$ cat src/rtl/au_seq.sv
// Multi-cycle sequencer in front of the 8-bit arithmetic unit: one requester,
// start/busy/done handshake, registered AU controls and a MUL built from repeated adds.
module au_seq #(
    parameter int         WIDTH  = 8,
    parameter logic [3:0] AC_ADD = 4'b1000,
    parameter logic [3:0] AC_SUB = 4'b1001,
    parameter logic [3:0] AC_MOV = 4'b0100
) (
    input  logic             clk,
    input  logic             rst_n,
    input  logic             start,
    input  logic [1:0]       op,
    input  logic [WIDTH-1:0] opa,
    input  logic [WIDTH-1:0] opb,
    output logic             busy,
    output logic             done,
    output logic [WIDTH-1:0] result,
    output logic             flag,
    output logic             au_en,
    output logic [3:0]       ac,
    output logic [WIDTH-1:0] au_a,
    output logic [WIDTH-1:0] au_b,
    input  logic [WIDTH-1:0] au_t,
    input  logic             au_gf
);

    typedef enum logic [1:0] {
        S_IDLE = 2'b00,
        S_EXEC = 2'b01,
        S_ITER = 2'b10,
        S_DONE = 2'b11
    } state_t;

    typedef enum logic [1:0] {
        OP_ADD = 2'b00,
        OP_SUB = 2'b01,
        OP_MOV = 2'b10,
        OP_MUL = 2'b11
    } op_t;

    state_t           state;
    op_t              op_q;
    logic [WIDTH-1:0] cnt;
    logic [WIDTH-1:0] acc;
    logic             ovf;
    logic             ovf_next;
    logic [3:0]       exec_code;
    op_t              op_in;

    assign op_in = op_t'(op);

    always_comb begin
        exec_code = AC_ADD;
        case (op_in)
            OP_SUB:  exec_code = AC_SUB;
            OP_MOV:  exec_code = AC_MOV;
            default: exec_code = AC_ADD;
        endcase
    end

    // A wrapped add shows up as a sum smaller than the running accumulator.
    always_comb begin
        ovf_next = ovf | (au_t < acc);
    end

    always_ff @(posedge clk or negedge rst_n) begin
        if (!rst_n) begin
            state  <= S_IDLE;
            op_q   <= OP_ADD;
            cnt    <= '0;
            acc    <= '0;
            ovf    <= 1'b0;
            busy   <= 1'b0;
            done   <= 1'b0;
            result <= '0;
            flag   <= 1'b0;
            au_en  <= 1'b0;
            ac     <= '0;
            au_a   <= '0;
            au_b   <= '0;
        end else begin
            case (state)
                S_IDLE: begin
                    done <= 1'b0;
                    if (start) begin
                        op_q <= op_in;
                        cnt  <= opb;
                        acc  <= '0;
                        ovf  <= 1'b0;
                        busy <= 1'b1;
                        if (op_in == OP_MUL) begin
                            if (opb == '0) begin
                                state  <= S_DONE;
                                result <= '0;
                                flag   <= 1'b0;
                                done   <= 1'b1;
                            end else begin
                                state <= S_ITER;
                                au_en <= 1'b1;
                                ac    <= AC_ADD;
                                au_a  <= opa;
                                au_b  <= '0;
                            end
                        end else begin
                            state <= S_EXEC;
                            au_en <= 1'b1;
                            ac    <= exec_code;
                            au_a  <= opa;
                            au_b  <= opb;
                        end
                    end
                end

                S_EXEC: begin
                    result <= au_t;
                    flag   <= (op_q == OP_SUB) ? au_gf : 1'b0;
                    au_en  <= 1'b0;
                    ac     <= '0;
                    done   <= 1'b1;
                    state  <= S_DONE;
                end

                S_ITER: begin
                    acc <= au_t;
                    cnt <= cnt - WIDTH'(1);
                    ovf <= ovf_next;
                    if (cnt == WIDTH'(1)) begin
                        result <= au_t;
                        flag   <= ovf_next;
                        au_en  <= 1'b0;
                        ac     <= '0;
                        done   <= 1'b1;
                        state  <= S_DONE;
                    end else begin
                        // au_b tracks the accumulator so the next add uses the new sum.
                        au_b <= au_t;
                    end
                end

                S_DONE: begin
                    done  <= 1'b0;
                    busy  <= 1'b0;
                    state <= S_IDLE;
                end

                default: begin
                    state <= S_IDLE;
                    busy  <= 1'b0;
                    done  <= 1'b0;
                    au_en <= 1'b0;
                    ac    <= '0;
                end
            endcase
        end
    end

endmodule

$ cat config.mk
export PLATFORM = asap7
export DESIGN_NAME = au_seq
export DESIGN_NICKNAME = d
export VERILOG_FILES = /design/src/rtl/au_seq.sv
export SDC_FILE = /design/constraint.sdc
export NUM_CORES = 1
export LEC_CHECK = 0
export BUFFER_PORTS_ARGS = -buffer_cell BUFx4_ASAP7_75t_R
export CAP_MARGIN = 5
export CORE_MARGIN = 2
export CORE_UTILIZATION = 40
export CORNER = TC
export CTS_BUF_LIST = BUFx8_ASAP7_75t_R
export DETAILED_ROUTE_END_ITERATION = 8
export PLACE_DENSITY_LB_ADDON = 0.05
export SLEW_MARGIN = 15
export SYNTH_ARGS = -nofsm -noshare
export SYNTH_HDL_FRONTEND = slang
export SYNTH_SLANG_ARGS = --single-unit
$ cat constraint.sdc
# times in ps, capacitances in fF
create_clock -name clk -period 800 [get_ports clk]
set_clock_uncertainty 15 [all_clocks]
set_input_delay 120 -clock clk [delete_from_list [all_inputs] [get_ports clk]]
set_output_delay 120 -clock clk [all_outputs]
set_load 1 [all_outputs]
==> results of run 1 <==
==> state kept, by name (all words and copies together), names as in the netlist <==
name,cells
flag,1
ac,3
cnt,8
done,1
au_a,8
au_en,1
state,2
op_q,2
au_b,8
busy,1
ovf,1
acc,8
result,8
==> metrics by stage <==
stage	hold WS (ps)	worst slack, ps	cells	util [%]	total power [µW]
after floorplan	39.7	441	326	-	65.3
after global placement	42.1	397	443	50.7	73.2
after detailed placement	42.2	395	443	50.7	73.3
after CTS	41.7	413	451	51.9	122
after global routing	43.6	396	451	51.9	125
final	41.1	412	451	51.9	121
==> synth_stat cells, drive strengths merged (2+ instances only) <==
library cell   n  share of area [%]
NOR2           5                1.1
AND3           5                1.1
OR3            3               0.67
OAI21          7                2.1
DFFASRHQN     52                 50
NAND2         14                3.1
AO21          27                6.0
AO221          2               0.74
OR4            3               0.78
INV           55                6.1
XOR2           3                1.2
BUF           15                3.3
AO22          10                3.3
AND2          15                3.3
OR2            2               0.45
AO32          26                7.7
AND4           2               0.52
OA211          4                1.2
OA21          15                3.9
==> per-layer routing <==
layer	wire length (µm)	vias to the layer above	GRT usage [%]
M3	429	168	10.8
M7	0	-	0
M5	51	0	2.25
M2	358	1616	13.0
M4	83	45	2.23
M6	0	0	0
M1	-	1099	-
==> cell type report <==
cell class | instances | area [µm²]
clock buffer | 5 | 0.875
clock inverter | 3 | 0.219
timing repair buffer | 60 | 6.12
sequential | 52 | 19.7
multi-input combinational | 151 | 15.8
inverter | 55 | 2.41
tap | 72 | 2.10
fill | 538 | 46.0
tie | 53 | 2.32
==> power breakdown <==
part           leakage [µW]  switching, µW  internal [µW]
logic                0.0293           7.63           7.51
clock network       0.00142           26.5           22.9
registers           0.00902          0.706           55.7
total                0.0397           34.8           86.1
==> final timing paths <==
check / startpoint / to / slack [ps] / depth (start not counted)
setup / recovery: state[1] / au_b[1] / 412 / 5
hold / removal: done / done / 41 / 1
hold reg to reg: done / done / 41 / 1
min in group asynchronous: rst_n / result[0] / 72 / 1
setup reg to reg: state[1] / au_b[1] / 412 / 5
max in group asynchronous: rst_n / acc[0] / 661 / 1
==> worst reg2reg max path, delay by kind of cell, from the launching register on <==
family	cells	stage delay, ps
flops	1	89
simple gates	2	106
compound gates	2	82
buf+inv	1	80
==> placed cells by master, fill, tap and decap left out, types with 2 or more instances in the layout <==
master / n
DFFASRHQNx1: 52
OA211x2: 4
BUFx8: 5
NAND2x1: 14
AND3x1: 5
OR3x1: 3
AO221x1: 2
AO22x1: 10
XOR2x2: 3
OA21x2: 15
AO32x1: 26
TIEHIx1: 52
AND2x2: 15
OAI21x1: 7
OR4x1: 3
AO21x1: 27
INVx1: 55
OR2x2: 2
BUFx4: 60
NOR2x1: 5
AND4x1: 2
==> logic make-up after synthesis <==
| kind of cell | after synthesis |
|---|---|
| flops | 52 |
| xor+xnor | 3 |
| simple gates | 52 |
| fa+ha+maj | 1 |
| buf+inv | 70 |
| compound gates | 95 |
| other cells | 2 |
==> key figures, run 1 <==
Floorplan
  • Row count: 36
  • Die X-Extent: 13.9 µm
  • Die Ht: approximately 14 µm
  • Core Region: 95.5 µm²
  • Die area: 194 µm²
  • IO Count: 62
  • Initial Utilization: 41.1%

Drt
  • DRC: 0
  • Total vias in the final route: 2928
  • DRT Pass-1 Iters: 4
  • Vias per cell: 6.49
  • DR WL/cell: 2.04 µm
  • WL final: 922 µm
  • Antenna-violating nets left: 0
  • DRT iter0 DRCs: between 60 and 70

Critical path
  • WP data required: around 800 ps
  • Data arrival time of the critical path: 407 ps
  • Critical path fanouts, max: 24
  • WS Path Type: reg2reg
  • WP buf/inv: 1
  • CP max stage delay: 89 ps
  • Critical path's slowest cell: DFFASRHQNx1
  • Top delay family on crit path: simple AND/OR/NAND/NOR gates
  • Crit path cell chain: INVx1 -> AND2x2 -> AO21x1 -> NAND2x1 -> OA21x2
  • Startpoint Class: flop
  • Worst setup EP type: flop

Timing
  • Max-slew violation count: 0
  • Fin crit share: about half
  • Final setup TNS: 0 ps
  • Slew @ Worst Pin: ~210 ps
  • Fin. Hold Viols: 0
  • Max-Slew Margin vs Limit: 34.6%
  • FMAX: 2580 MHz
  • RSZ-0062 raised after global routing: false
  • # setup viols final: 0
  • Fin crit period: about 390 ps

Logic synthesis
  • Post-synthesis simple-gate area fraction: 12.1%
  • Syn_area_per_cell: 0.143 µm²
  • Yosys warns: 1
  • Post-Syn Area: just under 40 µm²
  • Synth async-reset ratio: 100%
  • Synth cell types: 31
  • Mapped Cells: 275
  • Seq/Total Area, Yosys: between 50% and 60%
  • Adder-Cell Fraction of Synth Area: 0.334%
  • Fraction of synthesized cell area in xor and xnor cells: 1.22%
  • Synth Flop Type: DFFASRHQNx1
  • Largest family of logic cells by synthesized area: compound AO/OA/AOI/OAI gates
  • Compound-cell area share of the yosys netlist: about a quarter
  • #FFs+latches synth: between 50 and 60

Power and ir drop
  • Leakage power: a little under 0.04 µW
  • Cell Pwr Density: 2440 nW/µm²
  • Max IR drop VDD: 1130 µV

Clocking
  • CTS tree: built
  • # resized after CTS: 0
  • Clock Latency Late Sink: 50 ps
  • Longest Clk Path Bufs: 2
  • Post-CTS Setup Inserts: 0
  • H-tree depth: 2
  • Root buf cell: BUFx8
  • CTS buffer count: 5
  • Clock transition at path regs: between 15 and 20 ps
  • Hold_buf cts: 0
  • Clock Sinks: 52

Status
  • Outcome: finished, final reports clean

Cells and area
  • Layout area overhead: 26.1%
  • Final non-filler cell area: 49.6 µm²
  • Nets: 408
  • Ant diodes: 0
  • Share of layout cells above drive strength 1: between 20 and 30%

Global route
  • Vias in the first global route: 2697
  • First-pass GRT wire length: 1440 µm
  • Largest net degree at the start of global routing: 53
  • Gr usage total: 5.75%
  • GRT overflow: 0

Worst hold path
  • Hold Crit Class: reg2reg

Flow run
  • Max-cap violations: 0

Placed design
  • Final GP Congestion: 0.528
  • Hpwl dp: 698 µm
  • IO Port Bufs: 60
  • Area after DPL: 48.5 µm²
No activity file was read; power rests on OpenSTA's default activity.
==> inputs of run 2 (changes only) <==
==> constraint.sdc (replaced) <==
# times in ps, capacitances in fF
create_clock -name clk -period 350 [get_ports clk]
set_clock_uncertainty 15 [all_clocks]
set_input_delay 52.5 -clock clk [delete_from_list [all_inputs] [get_ports clk]]
set_output_delay 52.5 -clock clk [all_outputs]
set_load 1 [all_outputs]
==> key figures, run 2 (synthesis gave the netlist of run 1 again) <==
Status
  • Outcome: finished, final reports clean

Timing
  • Fin. Hold Viols: 0 (unchanged)
  • Max-Slew Margin vs Limit: 58.8% (+24 points)
  • Slew @ Worst Pin: 132 ps (-77.5 ps)
  • Fin crit share: 84.4% (+36 points)
  • FMAX: 3390 MHz (+31%)
  • # setup viols final: 0 (unchanged)
  • Fin crit period: 295 ps (-92.5 ps)
  • Final setup TNS: 0 ps (unchanged)
  • Max-slew violation count: 0 (unchanged)
  • RSZ-0062 raised after global routing: false

Critical path
  • WS Path Type: reg2reg
  • Worst R2R Setup Slack: 55 ps (-358 ps)
  • Worst setup EP type: flop
  • Critical path fanouts, max: 10 (-58%)
  • Data arrival time of the critical path: 313 ps (-93 ps)
  • WP data required: 368 ps (-451 ps)
  • Startpoint Class: flop

Placed design
  • IO Port Bufs: 60 (unchanged)
  • Placed cells: 451 (+1.8%)
  • Area after DPL: 49.2 µm² (+1.4%)
  • Hpwl dp: 731 µm (+4.8%)
  • Final GP Congestion: 0.543 (+2.8%)

Power and ir drop
  • Internal power: 197 µW (+130%)
  • NetSw: 79.7 µW (+130%)
  • Logic gate share of total power: 12.5% (about the same)
  • Clock share of power: 40.9% (about the same)
  • Sw frac: 28.8% (about the same)
  • Cell Pwr Density: 5510 nW/µm² (+130%)
  • Leakage power: 0.0414 µW (+4.2%)
  • Reg power frac: 46.6% (about the same)
  • Max IR drop VDD: 2260 µV (+100%)

Clocking
  • Clock Sinks: 52 (unchanged)
  • Post-CTS Setup Inserts: 0 (unchanged)
  • Hold_buf cts: 0 (unchanged)
  • H-tree depth: 2 (unchanged)
  • Root buf cell: BUFx8
  • Clock transition at path regs: 20 ps (about the same)
  • Longest Clk Path Bufs: 2 (unchanged)
  • Clock Latency Late Sink: 50 ps (about the same)
  • CTS tree: built
  • # resized after CTS: 0 (unchanged)
  • CTS buffer count: 5 (unchanged)

Cells and area
  • Share of layout cells above drive strength 1: 30.2% (+1.5 points)
  • Reg area: 19.7 µm² (unchanged)
  • Final non-filler cell area: 50.3 µm² (+1.4%)
  • Final Non-Filler Cells: 459 (+1.8%)
  • Fill cell count: 570 (+5.9%)
  • Footprint of the multi-input gates: 15.8 µm² (unchanged)
  • Nets: 416 (+2.0%)
  • Commonest non-fill, non-tap cell in the layout: BUFx4
  • Ant diodes: 0 (unchanged)
  • Layout area overhead: 27.9%
  • Most frequent cells in the layout: BUFx4 (60), INVx1 (55), DFFASRHQNx1 (52), TIEHIx1 (52), AO21x1 (27)

Floorplan
  • Die Ht: 13.9 µm (unchanged)
  • Die X-Extent: 13.9 µm (unchanged)
  • Initial Utilization: 41.1% (unchanged)
  • IO Count: 62 (unchanged)
  • Row count: 36 (unchanged)
  • Core Region: 95.5 µm² (unchanged)
  • Die area: 194 µm² (unchanged)

Drt
  • Antenna-violating nets left: 0 (unchanged)
  • DR WL/cell: 2.06 µm (+0.81%)
  • DRT iter0 DRCs: 104 (+68%)
  • M4 Wirelength: 84 µm (+1.2%)
  • Total vias in the final route: 2979 (+1.7%)
  • WL M2: 369 µm (+3.1%)
  • DRT Pass-1 Iters: 3 (-1)
  • DRC: 0 (unchanged)
  • Vias per cell: 6.49 (about the same)
  • M3 WL: 442 µm (+3.0%)
  • WL final: 946 µm (+2.6%)

Worst hold path
  • Hold Crit Class: in2async

Global route
  • GRT overflow: 0 (unchanged)
  • Gr usage total: 5.92% (+0.16 points)
  • Largest net degree at the start of global routing: 53 (unchanged)
  • Vias in the first global route: 2737 (+1.5%)
  • First-pass GRT wire length: 1500 µm (+3.7%)

Flow run
  • Max-cap violations: 0 (unchanged)
[run 2: cell types whose count changed in the layout (fill, tap and decap cells not counted)]
cell   before  now
INVx4       1    0
INVx3       1    3
INVx2       1    0
BUFx3       0    8
[run 2: layout make-up]
class | instances | area share, %
Tap cell | 72 | 4.18
Timing Repair Buffer | 68 | 13.6
Clock inverter | 3 | 0.435
Sequential cell | 52 | 39.2
Inverter | 55 | 4.79
Multi-Input combinational cell | 151 | 31.5
Clock buffer | 5 | 1.74
Tie cell | 53 | 4.61
[run 2: per-stage QoR]
| stage | util, % | setup WS, ps | power, µW | hold WS, ps |
|---|---|---|---|---|
| 6_report | 52.6 | 54.7 | 277 | 5.10 |
| 5_1_grt | 52.6 | 43.6 | 285 | 7.21 |
| 4_1_cts | 52.6 | 56.7 | 279 | 11.9 |
| 3_5_place_dp | 51.5 | 43.3 | 167 | 42.3 |
| 3_3_place_gp | 51.5 | 47.6 | 167 | 41.8 |
| 2_1_floorplan | - | 58.1 | 149 | 16.3 |
[run 2: worst paths after layout]
check / from / to / cells past startpoint
worst max-delay path: state[0] / au_b[1] / 5
worst min-delay path: rst_n / result[1] / 1
worst max register to register: state[0] / au_b[1] / 5
worst min register to register: au_en / au_en / 1
max in group asynchronous: rst_n / done / 1
min in group clk: au_t[0] / result[0] / 2
[run 2: per-layer routing]
metal  global-route usage (%)  part of all wire [%]  vias to the layer above
M6                          0                     0                        0
M7                          0                     0                        -
M4                       2.13                   8.9                       50
M3                       11.3                    47                      177
M1                          -                     -                     1115
M2                       13.4                    39                     1633
M5                       2.18                   5.2                        4
[run 2: power groups by stage]
stage                     Sequential [µW]  Combinational [µW]  Clock (µW)
after floorplan                       132                16.7           0
final                                 129                34.6         113
after global routing                  129                36.8         119
after global placement                133                34.7           0
after detailed placement              133                34.8           0
after CTS                             129                34.9         115
[run 2: worst max-delay path, stage by stage (launching register included)]
cell	delay, ps
DFFASRHQNx1	92
BUFx3	42
NAND2x1	37
AND2x2	38
AO32x1	30
OA21x2	22
==> inputs of run 3 (changes only) <==
==> constraint.sdc (replaced) <==
# times in ps, capacitances in fF
create_clock -name clk -period 270 [get_ports clk]
set_clock_uncertainty 15 [all_clocks]
set_input_delay 40.5 -clock clk [delete_from_list [all_inputs] [get_ports clk]]
set_output_delay 40.5 -clock clk [all_outputs]
set_load 1 [all_outputs]
==> key figures, run 3 (synthesis gave the netlist of run 1 again) <==
Cells and area
  • Nets: 448 (+7.7%)
  • Commonest non-fill, non-tap cell in the layout: BUFx4
  • Share of layout cells above drive strength 1: 36.0% (+5.8 points)
  • Ant diodes: 0 (unchanged)
  • Final non-filler cell area: 53.6 µm² (+6.6%)
  • Layout area overhead: 36.4%
  • Most frequent cells in the layout: BUFx4 (60), INVx1 (55), DFFASRHQNx1 (52), TIEHIx1 (52), BUFx3 (33)

Critical path
  • Data arrival time of the critical path: 287 ps (-26 ps)
  • Worst setup EP type: flop
  • WP data required: 288 ps (-80 ps)
  • Critical path fanouts, max: 8 (-2)
  • Reg2Reg Depth: 6 (+1)
  • WS Path Type: reg2reg
  • Startpoint Class: flop

Drt
  • DRT Pass-1 Iters: 4 (+1)
  • WL final: 939 µm (-0.74%)
  • Antenna-violating nets left: 0 (unchanged)
  • Total vias in the final route: 3099 (+4.0%)
  • DR WL/cell: 1.91 µm (-7.2%)
  • Vias per cell: 6.31 (-2.8%)
  • DRC: 0 (unchanged)
  • DRT iter0 DRCs: 55 (-47%)

Floorplan
  • Die X-Extent: 13.9 µm (unchanged)
  • Row count: 36 (unchanged)
  • Die Ht: 13.9 µm (unchanged)
  • Initial Utilization: 41.1% (unchanged)
  • IO Count: 62 (unchanged)
  • Die area: 194 µm² (unchanged)
  • Core Region: 95.5 µm² (unchanged)

Flow run
  • Max-cap violations: 0 (unchanged)

Placed design
  • Hpwl dp: 727 µm (-0.60%)
  • IO Port Bufs: 60 (unchanged)
  • Dpl ws: -12.0 ps (-55.3 ps)
  • Area after DPL: 51.8 µm² (+5.4%)
  • Final GP Congestion: 0.541 (-0.35%)

Clocking
  • CTS tree: built
  • H-tree depth: 2 (unchanged)
  • Clock Latency Late Sink: 50 ps (about the same)
  • Clock Sinks: 52 (unchanged)
  • CTS buffer count: 5 (unchanged)
  • Longest Clk Path Bufs: 2 (unchanged)
  • Root buf cell: BUFx8
  • Clock transition at path regs: 20 ps (about the same)

Timing
  • FMAX: 3710 MHz (+9.5%)
  • # setup viols final: 0 (unchanged)
  • RSZ-0062 raised after global routing: true
  • Slew @ Worst Pin: 145 ps (+13.0 ps)
  • Fin. Hold Viols: 0 (unchanged)
  • Max-Slew Margin vs Limit: 54.8% (-4.1 points)
  • Fin crit period: 270 ps (-25.7 ps)
  • Fin worst setup slack: 0.384 ps (-54.3 ps)
  • Max-slew violation count: 0 (unchanged)
  • Fin crit share: 99.9% (+15 points)

Global route
  • First-pass GRT wire length: 1480 µm (-0.94%)
  • M3 usage: 11.1% (-0.23 points)
  • Largest net degree at the start of global routing: 53 (unchanged)
  • M2 usage: 13.3% (-0.12 points)
  • Vias in the first global route: 2870 (+4.9%)
  • M4 global-route usage: 2.05% (-0.081 points)
  • Gr usage total: 5.82% (-0.096 points)
  • GRT overflow: 0 (unchanged)
  • Global route hottest layer: M2

Power and ir drop
  • Max IR drop VDD: 3240 µV (+43%)
  • Logic gate share of total power: 12.5% (about the same)
  • Reg power frac: 44.9% (-1.7 points)
  • Leakage power: 0.0488 µW (+18%)
  • Clock share of power: 42.7% (+1.8 points)
  • NetSw: 104 µW (+31%)
  • Sw frac: 28.0% (-0.80 points)
  • Internal power: 268 µW (+36%)
  • Cell Pwr Density: 6950 nW/µm² (+26%)

Worst hold path
  • Hold Crit Class: in2async

Status
  • Outcome: finished, final reports clean
-- run 3: path summary, 6_finish.rpt --
path	slack, ps	start	end
setup / recovery	0.4	cnt[1]	result[0]
max in group asynchronous	191	rst_n	cnt[1]
hold reg to reg	41	done	done
setup reg to reg	0.4	cnt[1]	result[0]
hold / removal	5	rst_n	result[1]
min in group clk	6	au_t[3]	result[3]
-- run 3: layout make-up --
class / instances / area, µm²
tap: 72 / 2.10
clock buffer: 6 / 1.05
clock inverter: 2 / 0.175
tie: 53 / 2.32
multi-input combinational: 151 / 16.0
sequential: 52 / 19.7
inverter: 55 / 2.41
fill: 582 / 41.9
timing repair buffer: 100 / 9.86
-- run 3: worst max-delay path, stage by stage (launching register included) --
cell and delay (ps):
DFFASRHQNx1 69, INVx1 18, OR5x1 53, BUFx3 25
NAND2x2 12, OA21x2 33, AO22x1 25
-- run 3: stage by stage --
step                      cells  TNS (ps)  total power, µW  hold slack, ps  util (%)
after floorplan             326     -24.6              193            4.34         -
after global routing        491     -48.3              384            3.82      56.1
after CTS                   488         0              376            5.10      55.7
after detailed placement    478      -136              218            41.9      54.3
final                       491         0              373            4.52      56.1
after global placement      478      -120              218            41.7      54.3
-- run 3: what timing repair did --
item | 4_1_cts | 5_1_grt
cloned | 0 | 1
pin swaps | 0 | 1
gates resized for setup | 0 | 3
setup buffers | 1 | 2
hold buffers | 1 | 0
endpoints found under the hold margin | 2 | 0
setup endpoints to repair | 1 | 12
-- run 3: power by group through the flow --
stage,logic [µW],registers [µW],clock network [µW]
final,46.5,167,159
after floorplan,21.7,172,0
after detailed placement,46.5,172,0
after CTS,46.8,167,162
after global placement,46.2,172,0
after global routing,49.5,167,167
-- run 3: layer usage --
| metal | up-vias | wire length (µm) |
|---|---|---|
| M3 | 176 | 443 |
| M7 | - | 0 |
| M1 | 1179 | - |
| M6 | 0 | 0 |
| M5 | 4 | 48 |
| M4 | 45 | 86 |
| M2 | 1695 | 359 |
